===== config.mk =====
export PLATFORM = ihp-sg13g2
export DESIGN_NAME = vga_frame_scanner
export DESIGN_NICKNAME = d
export VERILOG_FILES = /design/src/rtl/vga_pkg.sv /design/src/rtl/vga_timing_counter.sv /design/src/rtl/vga_frame_scanner.sv
export SDC_FILE = /design/constraint.sdc
export NUM_CORES = 1
export LEC_CHECK = 0
export BUFFER_PORTS_ARGS = -buffer_cell sg13g2_buf_2
export CAP_MARGIN = 20
export CORE_MARGIN = 17
export CORE_UTILIZATION = 51
export CTS_BUF_LIST = sg13g2_buf_8
export CTS_CLUSTER_DIAMETER = 50
export DETAILED_ROUTE_END_ITERATION = 7
export GPL_ROUTABILITY_DRIVEN = 0
export HOLD_SLACK_MARGIN = 0.06
export PLACE_DENSITY = 0.91
export SLEW_MARGIN = 10
export SYNTH_ARGS = -nofsm -noshare
export SYNTH_HDL_FRONTEND = slang
export SYNTH_SLANG_ARGS = --single-unit

===== constraint.sdc =====
create_clock -name clk -period 1.4 [get_ports clk]
set_clock_uncertainty 0.15 [all_clocks]
set_input_delay 0.14 -clock clk [delete_from_list [all_inputs] [get_ports clk]]
set_output_delay 0.14 -clock clk [all_outputs]
set_load 0.02 [all_outputs]

===== src/rtl/vga_pkg.sv =====
// VGA 640x480@60 timing constants and pixel type shared by the display stage.
// Both modules import this package.
package vga_pkg;
  localparam int S  = 32;
  // Counter width: holds a line length and a frame height of up to 4095.
  localparam int CW = 12;

  localparam int H_VIS     = 640;
  localparam int H_FP      = 16;
  localparam int H_SP      = 96;
  localparam int H_BP      = 48;
  localparam int V_VIS     = 480;
  localparam int V_FP      = 10;
  localparam int V_SP      = 2;
  localparam int V_BP      = 33;
  localparam int IMG_W     = 100;
  localparam int IMG_H     = 100;
  localparam int BASE_ADDR = 30000;

  localparam int H_TOT    = H_VIS + H_FP + H_SP + H_BP;
  localparam int V_TOT    = V_VIS + V_FP + V_SP + V_BP;
  localparam int HS_START = H_VIS + H_FP;
  localparam int HS_END   = HS_START + H_SP - 1;
  localparam int VS_START = V_VIS + V_FP;
  localparam int VS_END   = VS_START + V_SP - 1;

  typedef logic [23:0] pixel_t;

  function automatic int minInt(input int a, input int b);
    return (a < b) ? a : b;
  endfunction
endpackage


===== src/rtl/vga_timing_counter.sv =====
// Pixel-enable divider and the h/v scan counters.
// Produces the region flags and the frame markers for the current pixel.
module vga_timing_counter
  import vga_pkg::*;
#(
  parameter int HVis = H_VIS,
  parameter int HFp  = H_FP,
  parameter int HSp  = H_SP,
  parameter int HBp  = H_BP,
  parameter int VVis = V_VIS,
  parameter int VFp  = V_FP,
  parameter int VSp  = V_SP,
  parameter int VBp  = V_BP,
  parameter int ImgW = IMG_W,
  parameter int ImgH = IMG_H
) (
  input  logic clk_i,
  input  logic rst_ni,
  output logic pix_en_o,
  output logic vga_clk_o,
  output logic in_img_o,
  output logic hs_n_o,
  output logic vs_n_o,
  output logic frame_start_o,
  output logic frame_last_o
);
  localparam int HTot = HVis + HFp + HSp + HBp;
  localparam int VTot = VVis + VFp + VSp + VBp;

  localparam logic [CW-1:0] HLast   = CW'(HTot - 1);
  localparam logic [CW-1:0] VLast   = CW'(VTot - 1);
  localparam logic [CW-1:0] HsLo    = CW'(HVis + HFp);
  localparam logic [CW-1:0] HsHi    = CW'(HVis + HFp + HSp - 1);
  localparam logic [CW-1:0] VsLo    = CW'(VVis + VFp);
  localparam logic [CW-1:0] VsHi    = CW'(VVis + VFp + VSp - 1);
  // An image larger than the visible area is clipped to it.
  localparam logic [CW-1:0] ImgWEff = CW'(minInt(ImgW, HVis));
  localparam logic [CW-1:0] ImgHEff = CW'(minInt(ImgH, VVis));

  logic          pix_en_q, pix_en_d;
  logic          vga_clk_q, vga_clk_d;
  logic [CW-1:0] h_cnt_q, h_cnt_d;
  logic [CW-1:0] v_cnt_q, v_cnt_d;

  // Each pixel spans two clk: the counters step only when pix_en is set.
  always_comb begin
    pix_en_d  = ~pix_en_q;
    vga_clk_d = pix_en_q;
    h_cnt_d   = h_cnt_q;
    v_cnt_d   = v_cnt_q;
    if (pix_en_q) begin
      if (h_cnt_q == HLast) begin
        h_cnt_d = '0;
        v_cnt_d = (v_cnt_q == VLast) ? '0 : v_cnt_q + CW'(1);
      end else begin
        h_cnt_d = h_cnt_q + CW'(1);
      end
    end
  end

  always_ff @(posedge clk_i or negedge rst_ni) begin
    if (!rst_ni) begin
      pix_en_q  <= 1'b0;
      vga_clk_q <= 1'b1;
      h_cnt_q   <= '0;
      v_cnt_q   <= '0;
    end else begin
      pix_en_q  <= pix_en_d;
      vga_clk_q <= vga_clk_d;
      h_cnt_q   <= h_cnt_d;
      v_cnt_q   <= v_cnt_d;
    end
  end

  assign pix_en_o      = pix_en_q;
  assign vga_clk_o     = vga_clk_q;
  assign in_img_o      = (h_cnt_q < ImgWEff) && (v_cnt_q < ImgHEff);
  assign hs_n_o        = !((h_cnt_q >= HsLo) && (h_cnt_q <= HsHi));
  assign vs_n_o        = !((v_cnt_q >= VsLo) && (v_cnt_q <= VsHi));
  assign frame_start_o = pix_en_q && (h_cnt_q == '0) && (v_cnt_q == '0);
  assign frame_last_o  = pix_en_q && (h_cnt_q == HLast) && (v_cnt_q == VLast);
endmodule


===== src/rtl/vga_frame_scanner.sv =====
// VGA display stage: reads the image linearly from data RAM and drives the DAC.
// Output path: colour, syncs and pixel clock, with a two-clk read pipeline.
module vga_frame_scanner
  import vga_pkg::*;
#(
  parameter int HVis     = H_VIS,
  parameter int HFp      = H_FP,
  parameter int HSp      = H_SP,
  parameter int HBp      = H_BP,
  parameter int VVis     = V_VIS,
  parameter int VFp      = V_FP,
  parameter int VSp      = V_SP,
  parameter int VBp      = V_BP,
  parameter int ImgW     = IMG_W,
  parameter int ImgH     = IMG_H,
  parameter int BaseAddr = BASE_ADDR
) (
  input  logic         clk,
  input  logic         rst,
  input  logic [S-1:0] mem_rdata,
  output logic [S-1:0] mem_addr,
  output logic         mem_rd_en,
  output logic         frame_start,
  output pixel_t       rgb,
  output logic         h_sync,
  output logic         v_sync,
  output logic         vga_clk
);
  localparam logic [S-1:0] Base = S'(BaseAddr);

  logic         pix_en, in_img, hs_n, vs_n, frame_last;
  logic [S-1:0] addr_q, addr_d;
  logic         img_p_q, img_p_d;
  logic         hs_p_q, hs_p_d;
  logic         vs_p_q, vs_p_d;
  pixel_t       rgb_q, rgb_d;
  logic         h_sync_q, h_sync_d;
  logic         v_sync_q, v_sync_d;
  logic         unused_rdata_hi;

  vga_timing_counter #(
    .HVis(HVis), .HFp(HFp), .HSp(HSp), .HBp(HBp),
    .VVis(VVis), .VFp(VFp), .VSp(VSp), .VBp(VBp),
    .ImgW(ImgW), .ImgH(ImgH)
  ) u_timing (
    .clk_i        (clk),
    .rst_ni       (rst),
    .pix_en_o     (pix_en),
    .vga_clk_o    (vga_clk),
    .in_img_o     (in_img),
    .hs_n_o       (hs_n),
    .vs_n_o       (vs_n),
    .frame_start_o(frame_start),
    .frame_last_o (frame_last)
  );

  // The base is reloaded on the frame's last pixel so that (0,0) already
  // presents BASE_ADDR and line 0 reads BASE_ADDR.. without a repeated word.
  always_comb begin
    addr_d   = addr_q;
    img_p_d  = img_p_q;
    hs_p_d   = hs_p_q;
    vs_p_d   = vs_p_q;
    rgb_d    = rgb_q;
    h_sync_d = h_sync_q;
    v_sync_d = v_sync_q;
    if (pix_en) begin
      img_p_d = in_img;
      hs_p_d  = hs_n;
      vs_p_d  = vs_n;
      if (frame_last) begin
        addr_d = Base;
      end else if (in_img) begin
        addr_d = addr_q + S'(1);
      end
    end else begin
      rgb_d    = img_p_q ? mem_rdata[23:0] : '0;
      h_sync_d = hs_p_q;
      v_sync_d = vs_p_q;
    end
  end

  always_ff @(posedge clk or negedge rst) begin
    if (!rst) begin
      addr_q   <= Base;
      img_p_q  <= 1'b0;
      hs_p_q   <= 1'b1;
      vs_p_q   <= 1'b1;
      rgb_q    <= '0;
      h_sync_q <= 1'b1;
      v_sync_q <= 1'b1;
    end else begin
      addr_q   <= addr_d;
      img_p_q  <= img_p_d;
      hs_p_q   <= hs_p_d;
      vs_p_q   <= vs_p_d;
      rgb_q    <= rgb_d;
      h_sync_q <= h_sync_d;
      v_sync_q <= v_sync_d;
    end
  end

  assign unused_rdata_hi = ^mem_rdata[S-1:24];
  assign mem_addr  = addr_q;
  assign mem_rd_en = pix_en && in_img;
  assign rgb       = rgb_q;
  assign h_sync    = h_sync_q;
  assign v_sync    = v_sync_q;
endmodule


===== ihp-sg13g2_excerpts/config.mk =====
# Some lines of ihp-sg13g2/config.mk
# A value set with ?= is a default, which the design's own settings replace.
export DONT_USE_CELLS += \
sg13g2_lgcp_1 \
sg13g2_sighold \
sg13g2_slgcp_1 \
sg13g2_dfrbp_2
export MIN_ROUTING_LAYER    ?= Metal2
export MAX_ROUTING_LAYER    ?= Metal5

===== ihp-sg13g2_excerpts/tech.lef =====
# Some lines of ihp-sg13g2/lef/sg13g2_tech.lef
LAYER Metal2
  TYPE ROUTING ;
  DIRECTION VERTICAL ;
  PITCH 0.48 ;
  WIDTH 0.20 ;
END Metal2
LAYER Metal3
  TYPE ROUTING ;
  DIRECTION HORIZONTAL ;
  PITCH 0.42 ;
  WIDTH 0.20 ;
END Metal3
LAYER Metal4
  TYPE ROUTING ;
  DIRECTION VERTICAL ;
  PITCH 0.48 ;
  WIDTH 0.20 ;
END Metal4
LAYER Metal5
  TYPE ROUTING ;
  DIRECTION HORIZONTAL ;
  PITCH 0.42 ;
  WIDTH 0.20 ;
END Metal5
# Some lines of ihp-sg13g2/lef/sg13g2_stdcell.lef
SITE CoreSite
  CLASS CORE ;
  SIZE 0.48 BY 3.78 ;
END CoreSite

===== ihp-sg13g2_excerpts/setRC.tcl =====
# Some lines of ihp-sg13g2/setRC.tcl
# kohm/um and pF/um, for estimates until the routed wires are extracted.
set_layer_rc -layer Metal2 -resistance 2.53519E-03 -capacitance 1.69121E-04
set_layer_rc -layer Metal3 -resistance 1.54329E-03 -capacitance 1.82832E-04
set_layer_rc -layer Metal4 -resistance 6.31424E-04 -capacitance 1.66454E-04
set_layer_rc -layer Metal5 -resistance 6.84051E-04 -capacitance 8.57431E-05
set_wire_rc -signal -resistance 2.07259E-03 -capacitance 1.73072E-04
set_wire_rc -clock -resistance 2.48603E-03 -capacitance 1.44812E-04

===== ihp-sg13g2_excerpts/cells.lib =====
/* An excerpt, not the whole library; the values are those that the flow read. It holds, for a
   selection of cell families, the type with the most instances after synthesis of run 1. Some cells
   of the worst setup path after layout of run 1 are included. Delay tables are given for some arcs
   of that path, cut to the rows and columns near its slews and loads. Of an arc's conditions, only
   those that set its delay on the path are kept. Further tables are examples, with their first few
   index points only. Everything else is left out. */
/* ihp-sg13g2/lib/sg13g2_stdcell_typ_1p20V_25C.lib */
library (sg13g2_stdcell_typ_1p20V_25C) {
  delay_model : table_lookup;
  capacitive_load_unit (1,pf);
  leakage_power_unit : "1pW";
  time_unit : "1ns";
  voltage_unit : "1V";
  nom_temperature : 25;
  nom_voltage : 1.2;
  operating_conditions (sg13g2_stdcell_typ_1p20V_25C) {
    process : 1;
    temperature : 25;
    voltage : 1.2;
  }
  lu_table_template (TIMING_DELAY_7x7ds1) {
    variable_1 : input_net_transition;
    variable_2 : total_output_net_capacitance;
  }
  power_lut_template (passive_POWER_7x1ds1) {
    variable_1 : input_transition_time;
  }
  cell (sg13g2_buf_2) {
    area : 9.072;
    pin (X) {
      direction : "output";
      function : "A";
      timing () {
        related_pin : "A";
        timing_sense : positive_unate;
        timing_type : combinational;
        cell_fall (TIMING_DELAY_7x7ds1) {
          index_1 ("0.0186, 0.0966, 0.174");
          index_2 ("0.001, 0.0468");
          values ( \
            "0.0610477, 0.122568", \
            "0.0973287, 0.160149", \
            "0.121182, 0.185907" \
          );
        }
      }
    }
    pin (A) {
      direction : "input";
      capacitance : 0.00261926;
      rise_capacitance : 0.002663;
      fall_capacitance : 0.00257552;
    }
  }
  cell (sg13g2_dfrbpq_1) {
    area : 48.9888;
    cell_leakage_power : 510.516;
    pin (Q) {
      direction : "output";
      function : "IQ";
    }
    pin (CLK) {
      direction : "input";
      capacitance : 0.00276968;
      rise_capacitance : 0.00296935;
      fall_capacitance : 0.00253673;
      internal_power () {
        rise_power (passive_POWER_7x1ds1) {
          index_1 ("0.0186, 0.0966, 0.174");
          values ( \
            "0.0110468, 0.0106605, 0.0106869" \
          );
        }
      }
    }
    pin (D) {
      direction : "input";
      capacitance : 0.00141962;
      rise_capacitance : 0.00140953;
      fall_capacitance : 0.00142972;
    }
    pin (RESET_B) {
      direction : "input";
      capacitance : 0.00508666;
      rise_capacitance : 0.00509659;
      fall_capacitance : 0.00507838;
    }
    ff (IQ,IQN) {
      clear : "RESET_B'";
      clocked_on : "CLK";
      next_state : "D";
    }
  }
  cell (sg13g2_dfrbpq_2) {
    area : 50.8032;
    pin (Q) {
      direction : "output";
      function : "IQ";
      timing () {
        related_pin : "CLK";
        timing_sense : non_unate;
        timing_type : rising_edge;
        cell_fall (TIMING_DELAY_7x7ds1) {
          index_1 ("0.0186, 0.0966");
          index_2 ("0.001, 0.0468");
          values ( \
            "0.166796, 0.229169", \
            "0.204373, 0.266674" \
          );
        }
      }
    }
    pin (CLK) {
      direction : "input";
      capacitance : 0.00277906;
      rise_capacitance : 0.00297907;
      fall_capacitance : 0.00254571;
    }
    pin (D) {
      direction : "input";
      capacitance : 0.00142328;
      rise_capacitance : 0.00141333;
      fall_capacitance : 0.00143324;
    }
    pin (RESET_B) {
      direction : "input";
      capacitance : 0.00513072;
      rise_capacitance : 0.00514108;
      fall_capacitance : 0.00512209;
    }
    ff (IQ,IQN) {
      clear : "RESET_B'";
      clocked_on : "CLK";
      next_state : "D";
    }
  }
  cell (sg13g2_inv_1) {
    area : 5.4432;
    cell_leakage_power : 63.0032;
    pin (Y) {
      direction : "output";
      function : "!(A)";
    }
    pin (A) {
      direction : "input";
      capacitance : 0.00286745;
      rise_capacitance : 0.0029192;
      fall_capacitance : 0.00281571;
    }
  }
  cell (sg13g2_mux2_1) {
    area : 18.144;
    pin (X) {
      direction : "output";
      function : "(!S*A0)+(S*A1)";
      timing () {
        related_pin : "S";
        timing_sense : negative_unate;
        timing_type : combinational;
        when : "(A0 * !A1)";
        cell_fall (TIMING_DELAY_7x7ds1) {
          index_1 ("0.0966, 0.174");
          index_2 ("0.001, 0.0234");
          values ( \
            "0.171992, 0.237997", \
            "0.193266, 0.259153" \
          );
        }
      }
    }
    pin (A0) {
      direction : "input";
      capacitance : 0.00278055;
      rise_capacitance : 0.00282301;
      fall_capacitance : 0.00273808;
    }
    pin (A1) {
      direction : "input";
      capacitance : 0.00288461;
      rise_capacitance : 0.0029269;
      fall_capacitance : 0.00284232;
    }
    pin (S) {
      direction : "input";
      capacitance : 0.00505031;
      rise_capacitance : 0.00509659;
      fall_capacitance : 0.00500403;
    }
  }
  cell (sg13g2_nand2_2) {
    area : 10.8864;
    pin (Y) {
      direction : "output";
      function : "!(A*B)";
      timing () {
        related_pin : "A";
        timing_sense : negative_unate;
        timing_type : combinational;
        cell_fall (TIMING_DELAY_7x7ds1) {
          index_1 ("0.0186, 0.0966");
          index_2 ("0.001, 0.0468, 0.078");
          values ( \
            "0.027759, 0.128487, 0.194985", \
            "0.0486642, 0.169885, 0.237191" \
          );
        }
      }
    }
    pin (A) {
      direction : "input";
      capacitance : 0.00559162;
      rise_capacitance : 0.00568422;
      fall_capacitance : 0.00549903;
    }
    pin (B) {
      direction : "input";
      capacitance : 0.00571313;
      rise_capacitance : 0.00595231;
      fall_capacitance : 0.00547395;
    }
  }
  cell (sg13g2_nor2_1) {
    area : 7.2576;
    cell_leakage_power : 82.9235;
    pin (Y) {
      direction : "output";
      function : "!(A+B)";
    }
    pin (A) {
      direction : "input";
      capacitance : 0.00304068;
      rise_capacitance : 0.00301218;
      fall_capacitance : 0.00306918;
    }
    pin (B) {
      direction : "input";
      capacitance : 0.00291906;
      rise_capacitance : 0.00299277;
      fall_capacitance : 0.00284534;
    }
  }
  cell (sg13g2_nor4_2) {
    area : 21.7728;
    pin (Y) {
      direction : "output";
      function : "!(A+B+C+D)";
      timing () {
        related_pin : "C";
        timing_sense : negative_unate;
        timing_type : combinational;
        cell_rise (TIMING_DELAY_7x7ds1) {
          index_1 ("0.0186, 0.0966, 0.174");
          index_2 ("0.001, 0.0468");
          values ( \
            "0.0914896, 0.366506", \
            "0.115165, 0.392629", \
            "0.13108, 0.416917" \
          );
        }
      }
      timing () {
        related_pin : "D";
        timing_sense : negative_unate;
        timing_type : combinational;
        cell_rise (TIMING_DELAY_7x7ds1) {
          index_1 ("0.0186, 0.0966");
          index_2 ("0.001, 0.0468, 0.078");
          values ( \
            "0.0622659, 0.339914, 0.524625", \
            "0.0865372, 0.365531, 0.550956" \
          );
        }
      }
    }
    pin (A) {
      direction : "input";
      capacitance : 0.00575888;
      rise_capacitance : 0.00569235;
      fall_capacitance : 0.0058254;
    }
    pin (B) {
      direction : "input";
      capacitance : 0.00571716;
      rise_capacitance : 0.00569981;
      fall_capacitance : 0.0057345;
    }
    pin (C) {
      direction : "input";
      capacitance : 0.00567206;
      rise_capacitance : 0.00570015;
      fall_capacitance : 0.00564397;
    }
    pin (D) {
      direction : "input";
      capacitance : 0.00553397;
      rise_capacitance : 0.00571868;
      fall_capacitance : 0.00534926;
    }
  }
  cell (sg13g2_or4_1) {
    area : 14.5152;
    pin (X) {
      direction : "output";
      function : "(A+B+C+D)";
      timing () {
        related_pin : "A";
        timing_sense : positive_unate;
        timing_type : combinational;
        cell_fall (TIMING_DELAY_7x7ds1) {
          index_1 ("0.0186, 0.0966");
          index_2 ("0.001, 0.0234");
          values ( \
            "0.186325, 0.273292", \
            "0.21251, 0.299456" \
          );
        }
      }
    }
    pin (A) {
      direction : "input";
      capacitance : 0.00258785;
      rise_capacitance : 0.00260102;
      fall_capacitance : 0.00257468;
    }
    pin (B) {
      direction : "input";
      capacitance : 0.00249715;
      rise_capacitance : 0.00253225;
      fall_capacitance : 0.00246206;
    }
    pin (C) {
      direction : "input";
      capacitance : 0.00246439;
      rise_capacitance : 0.00251537;
      fall_capacitance : 0.00241342;
    }
    pin (D) {
      direction : "input";
      capacitance : 0.00238229;
      rise_capacitance : 0.00248657;
      fall_capacitance : 0.00227801;
    }
  }
}

## Word level (Yosys, flattened, before mapping)

Cells that the tools add are included.

| storage, ports and cells | value |
|---|---|
| output and inout port bits | 61 |
| flip-flop bits (word level) | 87 |

| cells by class | value |
|---|---|
| mux-type cells | 5 |
| order comparisons | 6 |
| eq/ne operators | 2 |
| $add $sub $neg | 3 |
| reductions and logical operators | 15 |
| bitwise gates (word level) | 1 |

Operator list:

| operator | count |
|---|---|
| $mux 32 | 2 |
| $add 32x1->32 const B | 1 |
| $add 12x1->12 const B | 2 |
| $eq 12x10->1 const B | 2 |
| $logic_not 12->1 | 2 |
| $lt 12x7->1 const B | 2 |
| $mux 12 | 2 |
| $mux 24 | 1 |
| $ge 12x10->1 const B | 1 |
| $ge 12x9->1 const B | 1 |
| $le 12x10->1 const B | 1 |
| $le 12x9->1 const B | 1 |
| $logic_and 1x1->1 | 8 |
| $reduce_and 2->1 | 2 |
| $logic_not 1->1 | 2 |
| $reduce_bool 2->1 | 1 |
| $not 1->1 | 1 |

## Depth between registers and ports, before layout

Gate-level depths: netlist of run 1.

| logic depth | value |
|---|---|
| depth after elaboration | 5 |
| gate-level depth with buffers | 9 |

## Hierarchy

A second synthesis of run 1 with hierarchy kept.

| second synthesis, totals | value |
|---|---|
| cell total of the unflattened synthesis | 453 |
| area, all modules | 7,718.4 sq um |

Modules (own cells, without submodules):

| module | area each (sq um) | sequential area each (sq um) | cells an instance | times used |
|---|---|---|---|---|
| vga_frame_scanner | 5,327.0 | 2,988.3 | 324 | 1 |
| vga_timing_counter | 2,391.4 | 1,273.7 | 129 | 1 |

## Worst setup path after synthesis of run 1

OpenSTA, ideal clock, no wires.

| timing | value |
|---|---|
| kind | register to register |
| start | reg addr_q[6], in the netlist mem_addr[6] |
| end | reg addr_q[31], in the netlist mem_addr[31] |
| data arrival time | 1.295 ns |
| slack | -0.167 ns |
| buffers on the path | 0 |
| library setup time | 0.122 ns |
| required time | 1.128 ns |
| stages on the path, launching flop included | 6 |
| period minus slack after synthesis | 1.567 ns |
| path through | dfrbpq_1 nand3b_1 nor4_2 nand4_1 nor4_2 mux2_1 |

| between the ends | value |
|---|---|
| word-level cells in the longest chain between the ends | 3 |

RTL lines:

| what | line | text |
|---|---|---|
| start: declaration | vga_frame_scanner.sv:32 | `logic [S-1:0] addr_q, addr_d;` |
| start signal: assignment | vga_frame_scanner.sv:85 | `addr_q <= Base;` |
| start signal: assignment | vga_frame_scanner.sv:93 | `addr_q <= addr_d;` |
| $add 32x1->32 | vga_frame_scanner.sv:74 | `addr_d = addr_q + S'(1);` |
| $mux 32 | vga_frame_scanner.sv:73 | `end else if (in_img) begin` |
| $mux 32 | vga_frame_scanner.sv:71 | `if (frame_last) begin` |

Every way passes these cells. The select of a mux whose other input is x is not followed.
A chain may end at the register's enable or synchronous reset.

## Worst setup path in the final report of run 1

| timing | value |
|---|---|
| start | reg u_timing.v_cnt_q[11] |
| end | reg addr_q[31], in the netlist mem_addr[31] |

| between the ends | value |
|---|---|
| word-level cells in the longest chain between the ends | 4 |
| elaborated cells between the ends (all ways) | 7 |
| classes of those cells | 1 x order compare; 1 x eq/ne; 1 x mux; 4 x reduce/logical |

RTL lines:

| what | line | text |
|---|---|---|
| start: declaration | vga_timing_counter.sv:43 | `logic [CW-1:0] v_cnt_q, v_cnt_d;` |
| start signal: assignment | vga_timing_counter.sv:71 | `v_cnt_q <= v_cnt_d;` |
| $lt 12x7->1 or $eq 12x10->1 (tied branches) | vga_timing_counter.sv:77, vga_timing_counter.sv:81 |  |
| $logic_and 1x1->1, on equally long branches | vga_timing_counter.sv:77, vga_timing_counter.sv:81 |  |
| $reduce_bool 2->1 (no line) | - |  |
| $reduce_and 2->1 (no line) | - |  |

Parallel ways exist; a longest one is shown, timed or not.

## Cells and area after synthesis of run 1, for the excerpt's cell types

Instances and area:

| cell | count | area of all instances (sq um) |
|---|---|---|
| dfrbpq_1 | 87 | 4,262.0 |
| inv_1 | 42 | 228.6 |
| nor2_1 | 26 | 188.7 |
| buf_2 | 8 | 72.6 |
| mux2_1 | 7 | 127.0 |
| nor4_2 | 4 | 87.1 |
| or4_1 | 3 | 43.5 |
| nand2_2 | 1 | 10.9 |
| types not in the excerpt (21) | 235 | 2,443.1 |
| total | 413 | 7,463.5 |

## Cell delays on the worst setup path of the routed design of run 1

Extracted parasitics: loads include the wires, and delays are computed at the effective capacitance, not at the whole load.

| start of the path | value |
|---|---|
| kind | register to register |
| clock arrival at the launching flip-flop | 0.2331 ns |

Arcs:

| cell | arc | edge in and out | wire delay to the input (ns) | slew at the input (ns) | output load (pF) | cell delay (ns) | arrival at the output (ns) |
|---|---|---|---|---|---|---|---|
| dfrbpq_2 | CLK to Q | rise to fall | 0.0000 | 0.0324 | 0.0109 | 0.1869 | 0.4200 |
| or4_1 | A to X | fall to fall | 0.0002 | 0.0303 | 0.0170 | 0.2520 | 0.6721 |
| nor4_2 | D to Y | fall to rise | 0.0003 | 0.0884 | 0.0044 | 0.1047 | 0.7772 |
| buf_2 | A to X | rise to rise | 0.0000 | 0.1048 | 0.0214 | 0.1277 | 0.9049 |
| nand2_2 | A to Y | rise to fall | 0.0002 | 0.0554 | 0.0235 | 0.0918 | 0.9969 |
| buf_8 | A to X | fall to fall | 0.0002 | 0.0840 | 0.0252 | 0.1028 | 1.0998 |
| buf_2 | A to X | fall to fall | 0.0002 | 0.0266 | 0.0074 | 0.0734 | 1.1735 |
| nor4_2 | C to Y | fall to rise | 0.0001 | 0.0247 | 0.0095 | 0.1446 | 1.3182 |
| mux2_1 | S to X | rise to fall | 0.0001 | 0.1410 | 0.0035 | 0.1914 | 1.5098 |

| at the end point | value |
|---|---|
| data arrival time | 1.5098 ns |
| required time | 1.3581 ns |
| slack | -0.1517 ns |

==> summary.txt, run 1 <==
Final layout
  • Most frequent cells in the layout: buf_2 (104), buf_1 (92), dfrbpq_1 (75), inv_1 (56), buf_8 (33)
  • Non-Filler Instances: 671
  • Share of post-route cells with drive strength above 1: 27.3%
  • Area Growth Syn to Fin: 40.8%
  • Multi-input gate area: 2920 um^2
  • Most common cell after layout, fill and taps aside: buf_2
  • Nets: 692
  • Fill cells: 553
  • Storage element area: 4280 um^2
  • Final design utilization: 74.4%
  • Ant diodes: 0

STA
  • Final Hold Viols: 0
  • Slew headroom: 89.4%
  • # setup viols final: 36
  • Worst-Margin Slew: 266 ps
  • Tcrit/Tclk final: 111%
  • Unrepaired setup endpoints after global routing: yes
  • Period minus WS final: 1550 ps
  • Fmax: 644 MHz
  • Setup ws final: -152 ps
  • Worst hold slack: 140 ps
  • Fin Setup TNS: -2580 ps
  • Slew Limit Fails: 0
  • Max-fanout violation count: 1

GRT
  • Largest net degree at the start of global routing: 17
  • Total GRT Usage: 9.56%
  • Gr ovfl total: 0
  • Vias in the first global route: 3857
  • Initial antenna violation count: 0
  • First-pass GRT wire length: 26200 um

Clocking
  • CTS Sinks: 87
  • Clock Latency Late Sink: 240 ps
  • CTS root buf: buf_8
  • Clock transition at the registers of the reported paths: 30 ps
  • Clock buffer count from CTS: 17
  • CTS tree: built
  • Max H-tree Level: 4
  • Max Root-Sink Buffers: 2

Worst setup path
  • Critical path launch point type: flip-flop
  • Critical Path Fanout Max: 4
  • Worst path required time: 1360 ps
  • WS Path Type: flip-flop to flip-flop
  • WP data arrival: 1510 ps
  • CP Capture Type: flip-flop

Routing
  • Post-Route WL: 18200 um
  • Antenna viol nets, final: 0
  • Routed wl Metal3: 6850 um
  • Metal4 WL post-DR: 1340 um
  • Metal2 wire length: 10000 um
  • DR iter-0 viols: 335
  • # DRC: 0
  • Initial DRT Pass Iterations: 4
  • Via density per instance: 6.21
  • Wire length per cell: 27.1 um
  • Vias: 4166

Power and ir drop
  • Leak: 322 nW
  • Tot Pwr: 0.00513 W
  • P per Cell Area: 488 nW/um^2
  • VDD IR max: 0.00783 V

Floorplanning
  • Num rows: 31
  • Well Taps: 0
  • Core area: 14100 um^2
  • Die area: 24000 um^2
  • Starting Density: 52.9%
  • Die height: 155 um
  • Die W: 155 um
  • Ports: 95

Yosys
  • Area fraction in compound gates after synthesis: 8.54%
  • Post-synthesis sequential area ratio: 57.1%
  • Syn Inst Count: 413
  • Multiplexer share of the synthesized area: 1.70%
  • Number of distinct library cells after synthesis: 29
  • Avg Inst Size Synth: 18.1 um^2
  • Xor/xnor share of the synthesized area: 5.83%
  • Synth Register Bits: 87
  • Post-synth net total: 447
  • Post-Syn Area: 7460 um^2
  • Main synth FF type: dfrbpq_1
  • Synth Warn #: 1
  • Main combinational cell family by area after synthesis: simple AND/OR/NAND/NOR gates
  • Simple-gate share of the synthesized area: 21.5%

Placed design
  • PortBufs: 86
  • DPL Wire Length: 11800 um
  • # placed instances: 584

Run status
  • Outcome: finished, violations left
  • Failing checks: fanout limit, setup timing

Flow run
  • Max_cap viols: 0

Worst hold path
  • Min-Delay Path Class: flip-flop to flip-flop
## power breakdown
part	total [W]	switching (W)	internal, W
combinational	0.000188	0.0000957	0.0000920
clock	0.00159	0.000673	0.000916
sequential	0.00335	0.0000127	0.00334
## state kept, by name, summed over array words and instances (netlist names)
name                cells
u_timing.v_cnt_q       12
u_timing.h_cnt_q       12
h_sync                  1
v_sync                  1
mem_addr               32
vs_p_q                  1
hs_p_q                  1
rgb                    24
img_p_q                 1
u_timing.pix_en_o       1
u_timing.vga_clk_o      1
## layout make-up
class | count | area share [%]
sequential | 87 | 40.8
multi-input combinational | 264 | 27.8
timing repair buffer | 246 | 24.6
clock buffer | 17 | 3.82
inverter | 42 | 2.23
clock inverter | 15 | 0.777
## cells by family after synthesis
| logic type | after synthesis |
|---|---|
| compound gates | 65 |
| flops | 87 |
| simple gates | 162 |
| buf+inv | 62 |
| xor+xnor | 30 |
| mux | 7 |
## critical path, cell delays in order, from the launching register on
cell and delay [ps]:
dfrbpq_2 190, or4_1 250, nor4_2 100, buf_2 130, nand2_2 90, buf_8 100
buf_2 70, nor4_2 140, mux2_1 190
## routing by layer
metal / global-route usage (%) / share of wire, % / vias to the layer above
Metal1: - / - / 2014
Metal2: 25.9 / 55 / 1931
Metal3: 13.5 / 38 / 221
Metal4: 0.399 / 7.4 / 0
Metal5: 0 / 0 / -
## worst paths after layout
| kind | to | startpoint | slack [ps] | depth (start not counted) |
|---|---|---|---|---|
| worst max-delay path | mem_addr[31] | u_timing.v_cnt_q[11] | -150 | 8 |
| worst min-delay path | rgb[22] | rgb[22] | 140 | 2 |
| worst min register to register | rgb[22] | rgb[22] | 140 | 2 |
| max in group asynchronous | rgb[9] | rst | 240 | 4 |
| min in group asynchronous | mem_addr[11] | rst | 380 | 2 |
| worst max register to register | mem_addr[31] | u_timing.v_cnt_q[11] | -150 | 8 |
## cell usage after synthesis, types with 2 or more instances
master	instances	area, um^2
o21ai_1	24	218
mux2_1	7	127
nor4_1	6	65.3
a22oi_1	25	271
xnor2_1	20	290
or3_1	12	152
nand4_1	19	207
nor2_1	26	189
and4_1	8	116
nor4_2	4	87.1
and3_1	3	38.1
and2_1	18	163
nor3_1	7	63.5
nand3b_1	4	50.8
inv_1	42	229
nand3_1	21	191
or2_1	3	27.2
xor2_1	10	145
dfrbpq_1	87	4260
buf_1	11	79.8
a21oi_1	15	136
nand2_1	24	174
nor2b_1	2	18.1
buf_2	8	72.6
or4_1	3	43.5
## per-stage QoR
step                area (um^2)  setup WS [ps]
global placement           8960          -27.6
detailed placement         8960          -74.1
CTS                       10100           -101
finish                    10500           -152
floorplan                  7510           -128
global route              10500           -271
## repair_timing
item | in CTS | in global routing
pin swaps | 27 | 22
cloned | 0 | 0
setup buffers | 10 | 20
setup endpoints to repair | 30 | 50
gates resized for setup | 29 | 38
hold endpoints to repair | 27 | 0
hold buffers | 25 | 0
(Power assumes the default switching activity.)
==> run 2: changes to the inputs <==
--- a/config.mk
+++ b/config.mk
@@ -5,16 +5,17 @@
 export SDC_FILE = /design/constraint.sdc
 export NUM_CORES = 1
 export LEC_CHECK = 0
+export ABC_AREA = 1
 export BUFFER_PORTS_ARGS = -buffer_cell sg13g2_buf_2
 export CAP_MARGIN = 20
 export CORE_MARGIN = 17
-export CORE_UTILIZATION = 51
+export CORE_UTILIZATION = 50
 export CTS_BUF_LIST = sg13g2_buf_8
 export CTS_CLUSTER_DIAMETER = 50
 export DETAILED_ROUTE_END_ITERATION = 7
 export GPL_ROUTABILITY_DRIVEN = 0
 export HOLD_SLACK_MARGIN = 0.06
-export PLACE_DENSITY = 0.91
+export PLACE_DENSITY = 0.9
 export SLEW_MARGIN = 10
 export SYNTH_ARGS = -nofsm -noshare
 export SYNTH_HDL_FRONTEND = slang
==> run 2 against run 1 <==
  * The flow still finishes with violations (fanout limit, setup timing)
  * Clock power is 8% higher
  * Sequential power hardly changed
  * Die area hardly changed
  * Maximum frequency is 20% lower
  * Flip-flop and latch count stayed put
  * Worst hold slack better by 4.8 ps
  * First-iteration DRC count is 150% higher
  * Core utilization is 8.1 points higher
  * Cell count is 24% higher
  * Non-clock buffer count is 106 higher
  * Design area is 11% higher
  * Critical path type unchanged
  * Highest routed layer is now Metal5
==> summary.txt, run 2 <==
Power and ir drop
  • P per Cell Area: 452 nW/um^2 (was 488 nW/um^2)
  • Leak: 282 nW (was 322 nW)
  • VDD IR max: 0.0101 V (was 0.00783 V)
  • Tot Pwr: 0.00526 W (was 0.00513 W)

STA
  • Unrepaired setup endpoints after global routing: yes (unchanged)
  • Fmax: 514 MHz (was 644 MHz)
  • Max-fanout violation count: 1 (unchanged)
  • Slew Limit Fails: 0 (unchanged)
  • Final Hold Viols: 0 (unchanged)
  • Slew headroom: 86.2% (was 89.4%)
  • Fin Setup TNS: -15710 ps (was -2580 ps)
  • Tcrit/Tclk final: 139% (was 111%)
  • Period minus WS final: 1950 ps (was 1550 ps)
  • Setup ws final: -545 ps (was -152 ps)
  • Worst-Margin Slew: 346 ps (was 266 ps)
  • # setup viols final: 51 (was 36)

Floorplanning
  • Die area: 24000 um^2 (about the same)
  • Num rows: 31 (unchanged)
  • Starting Density: 51.9% (was 52.9%)
  • Die height: 155 um (about the same)
  • Ports: 95 (unchanged)
  • Die W: 155 um (about the same)
  • Well Taps: 0 (unchanged)
  • Core area: 14100 um^2 (unchanged)

Yosys
  • Synth Register Bits: 87 (unchanged)
  • Avg Inst Size Synth: 16.1 um^2 (was 18.1 um^2)
  • Syn Inst Count: 454 (was 413)
  • Post-synthesis sequential area ratio: 58.2% (was 57.1%)
  • Area leader, netlist: dfrbpq_1 (unchanged)
  • Commonest cells in the netlist: dfrbpq_1 (87), inv_1 (84), nand2_1 (73) (was dfrbpq_1 (87), inv_1 (42), nor2_1 (26))
  • Synth Warn #: 1 (unchanged)
  • Simple-gate share of the synthesized area: 23.2% (was 21.5%)
  • Post-synth net total: 488 (was 447)
  • Synth top area share: 58.2% (was 57.1%)
  • Xor/xnor share of the synthesized area: 3.17% (was 5.83%)
  • Main combinational cell family by area after synthesis: simple AND/OR/NAND/NOR gates (unchanged)
  • Cell with the most instances after synthesis: dfrbpq_1 (unchanged)
  • Dominant cells by area after synthesis: dfrbpq_1 (58%), nand2_1 (7.2%), inv_1 (6.2%), o21ai_1 (4.1%), nor2_1 (3.2%) (was dfrbpq_1 (57%), xnor2_1 (3.9%), a22oi_1 (3.6%), inv_1 (3.1%), o21ai_1 (2.9%))
  • Area fraction in compound gates after synthesis: 8.13% (was 8.54%)
  • Post-Syn Area: 7320 um^2 (was 7460 um^2)
  • Main synth FF type: dfrbpq_1 (unchanged)
  • Number of distinct library cells after synthesis: 24 (was 29)
  • Multiplexer share of the synthesized area: 0% (was 1.70%)

Routing
  • Initial DRT Pass Iterations: 5 (was 4)
  • # DRC: 0 (unchanged)
  • Vias: 5558 (was 4166)
  • DR iter-0 viols: 826 (was 335)
  • Antenna viol nets, final: 0 (unchanged)
  • Wire length per cell: 33.1 um (was 27.1 um)
  • Post-Route WL: 27500 um (was 18200 um)
  • Via density per instance: 6.69 (was 6.21)

Final layout
  • Area Growth Syn to Fin: 59.1% (was 40.8%)
  • Most frequent cells in the layout: buf_1 (199), buf_2 (107), inv_1 (81), dfrbpq_1 (68), nand2_1 (52) (was buf_2 (104), buf_1 (92), dfrbpq_1 (75), inv_1 (56), buf_8 (33))
  • Ant diodes: 0 (unchanged)
  • Fill cells: 419 (was 553)
  • Nets: 852 (was 692)
  • Share of post-route cells with drive strength above 1: 33.5% (was 27.3%)
  • Most common cell after layout, fill and taps aside: buf_1 (was buf_2)
  • Max FFs per register: 32 (unchanged)

Clocking
  • Clock Latency Late Sink: 240 ps (about the same)
  • CTS root buf: buf_8 (unchanged)
  • Max Root-Sink Buffers: 2 (unchanged)
  • Clock transition at the registers of the reported paths: 30 ps (about the same)
  • Max H-tree Level: 4 (unchanged)
  • Clock buffer count from CTS: 17 (unchanged)
  • CTS Sinks: 87 (unchanged)
  • CTS tree: built (unchanged)

GRT
  • Initial antenna violation count: 0 (unchanged)
  • Gr ovfl total: 0 (unchanged)
  • Total GRT Usage: 13.9% (was 9.56%)
  • Vias in the first global route: 5035 (was 3857)
  • First-pass GRT wire length: 37100 um (was 26200 um)
  • Largest net degree at the start of global routing: 17 (unchanged)

Run status
  • Outcome: finished, violations left (unchanged)
  • Failing checks: fanout limit, setup timing (unchanged)

Worst setup path
  • Worst Setup EP: mem_addr[27] (was mem_addr[31])
  • CP delay by family, top: simple AND/OR/NAND/NOR gates (unchanged)
  • RR Startpoint: mem_addr[2] (was u_timing.v_cnt_q[11])
  • WP data arrival: 1910 ps (was 1510 ps)
  • Critical path launch point type: flip-flop (unchanged)
  • Slowest stage delay, CP: 190 ps (was 250 ps)
  • Worst path required time: 1360 ps (about the same)
  • WS Path Type: flip-flop to flip-flop (unchanged)
  • CP Depth: 14 (was 8)
  • R2R depth: 14 (was 8)
  • R2r setup slk: -550 ps (was -150 ps)
  • Crit path launch: mem_addr[2] (was u_timing.v_cnt_q[11])
  • Worst path slowest cell: dfrbpq_2 (was or4_1)
  • Reg2reg end: mem_addr[27] (was mem_addr[31])
  • CP bufs+invs: 5 (was 3)
  • CP Capture Type: flip-flop (unchanged)
  • Critical path cell sequence: nand3_1 > nor3_2 > nand4_1 > buf_2 > nor3_2 > nand4_1 > buf_4 > buf_2 > nor3_2 > buf_1 > buf_2 > nand3_1 > nand2_1 > a21oi_2 (was or4_1 > nor4_2 > buf_2 > nand2_2 > buf_8 > buf_2 > nor4_2 > mux2_1)
  • Critical Path Fanout Max: 3 (was 4)

Placed design
  • DPL Wire Length: 12200 um (was 11800 um)
  • PortBufs: 86 (unchanged)

Flow run
  • Max_cap viols: 0 (unchanged)

Worst hold path
  • Hold Path Stages: 2 (unchanged)
  • Min-Delay Path Class: flip-flop to flip-flop (unchanged)
-- run 2: layout make-up --
cell class	instances	area [um^2]	area share [%]
clock inverter	15	81.6	0.701
clock buffer	17	401	3.44
timing repair buffer	352	3390	29.1
inverter	86	553	4.75
multi-input combinational	274	2920	25.1
sequential	87	4300	36.9
-- run 2: what timing repair did --
item	CTS	global route
hold buffers	25	0
gates cloned	0	0
endpoints found under the hold margin	25	0
endpoints found under the setup margin	42	53
pin swaps	39	46
setup buffers	121	47
gates resized for setup	85	78
-- run 2: worst min-delay path by stage --
stage	slack, ps	from	to
after floorplan	90	rst	h_sync
after global placement	130	rgb[8]	rgb[8]
after detailed placement	130	rgb[12]	rgb[12]
after CTS	140	rgb[2]	rgb[2]
after global routing	160	rgb[0]	rgb[0]
final	140	rgb[0]	rgb[0]
-- run 2: power by group --
part	switching [W]	internal, W
sequential	0.0000151	0.00334
combinational	0.000108	0.0000910
clock	0.000792	0.000919
total	0.000915	0.00435
-- run 2: worst register-to-register path, stage delays in order (launching register included) --
cell and delay, ps:
dfrbpq_2 190, nand3_1 120, nor3_2 130, nand4_1 130, buf_2 120, nor3_2 110, nand4_1 140, buf_4 120
buf_2 80, nor3_2 100, buf_1 110, buf_2 90, nand3_1 120, nand2_1 90, a21oi_2 40
-- run 2: logic make-up after synthesis --
family	count (synthesis)
simple gates	195
buf+inv	93
flops	87
compound gates	63
xor+xnor	16
-- run 2: through the flow --
step | hold slack [ps] | std cells | util, % | instance area (um^2) | setup WS [ps]
6_report | 145 | 831 | 82.5 | 11600 | -545
5_1_grt | 162 | 831 | 82.5 | 11600 | -628
3_3_place_gp | 128 | 658 | 64.1 | 9060 | -218
4_1_cts | 143 | 825 | 79.7 | 11200 | -259
2_1_floorplan | 87.0 | 454 | - | 7390 | -302
3_5_place_dp | 133 | 658 | 64.1 | 9060 | -331
-- run 2: per-layer routing --
metal / wire length (um) / vias up / GRT usage [%] / part of all wire (%)
Metal1: - / 2281 / - / -
Metal2: 13000 / 2589 / 37.2 / 47
Metal3: 9080 / 666 / 16.3 / 33
Metal4: 5400 / 22 / 5.36 / 20
Metal5: 56 / - / 0 / 0.20
==> run 3: changes to the inputs <==
--- a/config.mk
+++ b/config.mk
@@ -15,7 +15,7 @@
 export DETAILED_ROUTE_END_ITERATION = 7
 export GPL_ROUTABILITY_DRIVEN = 0
 export HOLD_SLACK_MARGIN = 0.06
-export PLACE_DENSITY = 0.9
+export PLACE_DENSITY = 0.79
 export SLEW_MARGIN = 10
 export SYNTH_ARGS = -nofsm -noshare
 export SYNTH_HDL_FRONTEND = slang
==> run 3 against run 2 <==
  * The flow still finishes with violations (fanout limit, setup timing)
  * Sequential share of layout area rose by 1.4 points
  * Largest power group unchanged
  * Critical path depth fell by 2
  * Die area did not move
  * Design area fell by 3.8%
  * Highest routed layer unchanged
==> summary.txt, run 3 (synthesis results as in run 2) <==
Run status
  • Outcome: finished, violations left (unchanged)
  • Failing checks: fanout limit, setup timing (unchanged)

STA
  • Final Hold Viols: 0 (unchanged)
  • Worst-Margin Slew: 265 ps (was 346 ps)
  • Fin Setup TNS: -11260 ps (was -15710 ps)
  • Max-fanout violation count: 1 (unchanged)
  • Worst hold slack: 140 ps (was 145 ps)
  • Slew Limit Fails: 0 (unchanged)
  • Setup ws final: -438 ps (was -545 ps)
  • Unrepaired setup endpoints after global routing: yes (unchanged)
  • Slew headroom: 89.4% (was 86.2%)
  • # setup viols final: 42 (was 51)
  • Tcrit/Tclk final: 131% (was 139%)
  • Period minus WS final: 1840 ps (was 1950 ps)
  • Fmax: 544 MHz (was 514 MHz)

GRT
  • Total GRT Usage: 11.1% (was 13.9%)
  • Global Route Metal3 Usage: 14.5% (was 16.3%)
  • Largest net degree at the start of global routing: 17 (unchanged)
  • Metal2 Track Usage GR: 30.7% (was 37.2%)
  • First-pass GRT wire length: 30000 um (was 37100 um)
  • Gr ovfl total: 0 (unchanged)
  • Busiest grt layer: Metal2 (unchanged)
  • Metal4 usage: 1.16% (was 5.36%)
  • Initial antenna violation count: 0 (unchanged)
  • Vias in the first global route: 4434 (was 5035)

Final layout
  • Storage element area: 4290 um^2 (was 4300 um^2)
  • Design Area, Final: 11200 um^2 (was 11600 um^2)
  • Nets: 809 (was 852)
  • Fill cells: 486 (was 419)
  • Most common cell after layout, fill and taps aside: buf_1 (unchanged)
  • Share of post-route cells with drive strength above 1: 33.8% (was 33.5%)
  • Max FFs per register: 32 (unchanged)
  • Most frequent cells in the layout: buf_1 (155), buf_2 (107), inv_1 (83), dfrbpq_1 (70), nand2_1 (54) (was buf_1 (199), buf_2 (107), inv_1 (81), dfrbpq_1 (68), nand2_1 (52))
  • Multi-input gate area: 2880 um^2 (was 2920 um^2)
  • Area Growth Syn to Fin: 53.0% (was 59.1%)
  • Ant diodes: 0 (unchanged)

Clocking
  • Clock Latency Late Sink: 230 ps (was 240 ps)
  • Clock transition at the registers of the reported paths: 30 ps (about the same)
  • CTS Sinks: 87 (unchanged)
  • Max H-tree Level: 4 (unchanged)
  • CTS root buf: buf_8 (unchanged)
  • Clock buffer count from CTS: 17 (unchanged)
  • CTS tree: built (unchanged)
  • Max Root-Sink Buffers: 2 (unchanged)

Floorplanning
  • Die area: 24000 um^2 (unchanged)
  • Starting Density: 51.9% (unchanged)
  • Die W: 155 um (unchanged)
  • Well Taps: 0 (unchanged)
  • Ports: 95 (unchanged)
  • Core area: 14100 um^2 (unchanged)
  • Die height: 155 um (unchanged)
  • Num rows: 31 (unchanged)

Power and ir drop
  • VDD IR max: 0.00869 V (was 0.0101 V)
  • P per Cell Area: 460 nW/um^2 (was 452 nW/um^2)
  • Leak: 294 nW (was 282 nW)

Routing
  • Initial DRT Pass Iterations: 4 (was 5)
  • DR iter-0 viols: 448 (was 826)
  • Antenna viol nets, final: 0 (unchanged)
  • Vias: 4664 (was 5558)
  • Via density per instance: 5.92 (was 6.69)
  • Wire length per cell: 25.9 um (was 33.1 um)
  • # DRC: 0 (unchanged)
  • Post-Route WL: 20400 um (was 27500 um)

Worst setup path
  • WP data arrival: 1800 ps (was 1910 ps)
  • Worst path required time: 1360 ps (about the same)
  • WS Path Type: flip-flop to flip-flop (unchanged)
  • Critical path launch point type: flip-flop (unchanged)
  • CP Capture Type: flip-flop (unchanged)
  • Critical Path Fanout Max: 3 (unchanged)

Flow run
  • Max_cap viols: 0 (unchanged)

Placed design
  • DPL Wire Length: 11900 um (was 12200 um)
  • Placed Area: 9150 um^2 (was 9060 um^2)
  • Placement Setup Slack: -315 ps (was -331 ps)
  • PortBufs: 86 (unchanged)

Worst hold path
  • Min-Delay Path Class: flip-flop to flip-flop (unchanged)
-- run 3: power by group --
part           switching [W]  internal [W]
sequential         0.0000134       0.00334
combinational      0.0000960     0.0000955
clock               0.000686      0.000917
total               0.000796       0.00435
-- run 3: final timing paths --
path / start / end / slack (ps) / cells after the start
worst max-delay path: mem_addr[2] / mem_addr[20] / -440 / 12
worst min-delay path: rgb[5] / rgb[5] / 140 / 2
worst max register to register: mem_addr[2] / mem_addr[20] / -440 / 12
worst min register to register: rgb[5] / rgb[5] / 140 / 2
max in group asynchronous: rst / mem_addr[27] / 100 / 5
min in group asynchronous: rst / u_timing.v_cnt_q[4] / 370 / 2
-- run 3: layout make-up --
class | instances | share of cell area (%)
clock buffer | 17 | 3.58
multi-input combinational | 274 | 25.8
inverter | 86 | 4.81
sequential | 87 | 38.3
timing repair buffer | 309 | 26.8
clock inverter | 15 | 0.729
-- run 3: worst max-delay path, stage by stage, from the launching register on --
cell and delay, ps:
dfrbpq_2 190, buf_1 90, inv_2 40, nor3_2 120, nand4_1 220, nor3_2 120, nand4_1 150, buf_2 120
nor3_2 120, nand3_1 160, nor2b_1 120, nor2_1 50, nor2_1 50
-- run 3: timing repair --
action,CTS,global route
gates cloned,0,0
setup buffers,101,43
hold buffers,25,0
resized for setup,62,70
pin swaps,25,34
setup endpoints to repair,40,51
hold endpoints to repair,27,0
-- run 3: layer usage --
layer   share of wire [%]  vias to the layer above  wire length, um
Metal1                  -                     2193                -
Metal2                 54                     2176            11100
Metal3                 36                      290             7400
Metal4                9.3                        5             1890
Metal5              0.083                        -               17
-- run 3: metrics by stage --
step	util [%]	total power (W)	instances
2_1_floorplan	-	0.00342	454
3_3_place_gp	64.8	0.00352	662
3_5_place_dp	64.8	0.00353	663
4_1_cts	76.7	0.00512	785
5_1_grt	79.3	0.00526	788
6_report	79.3	0.00515	788
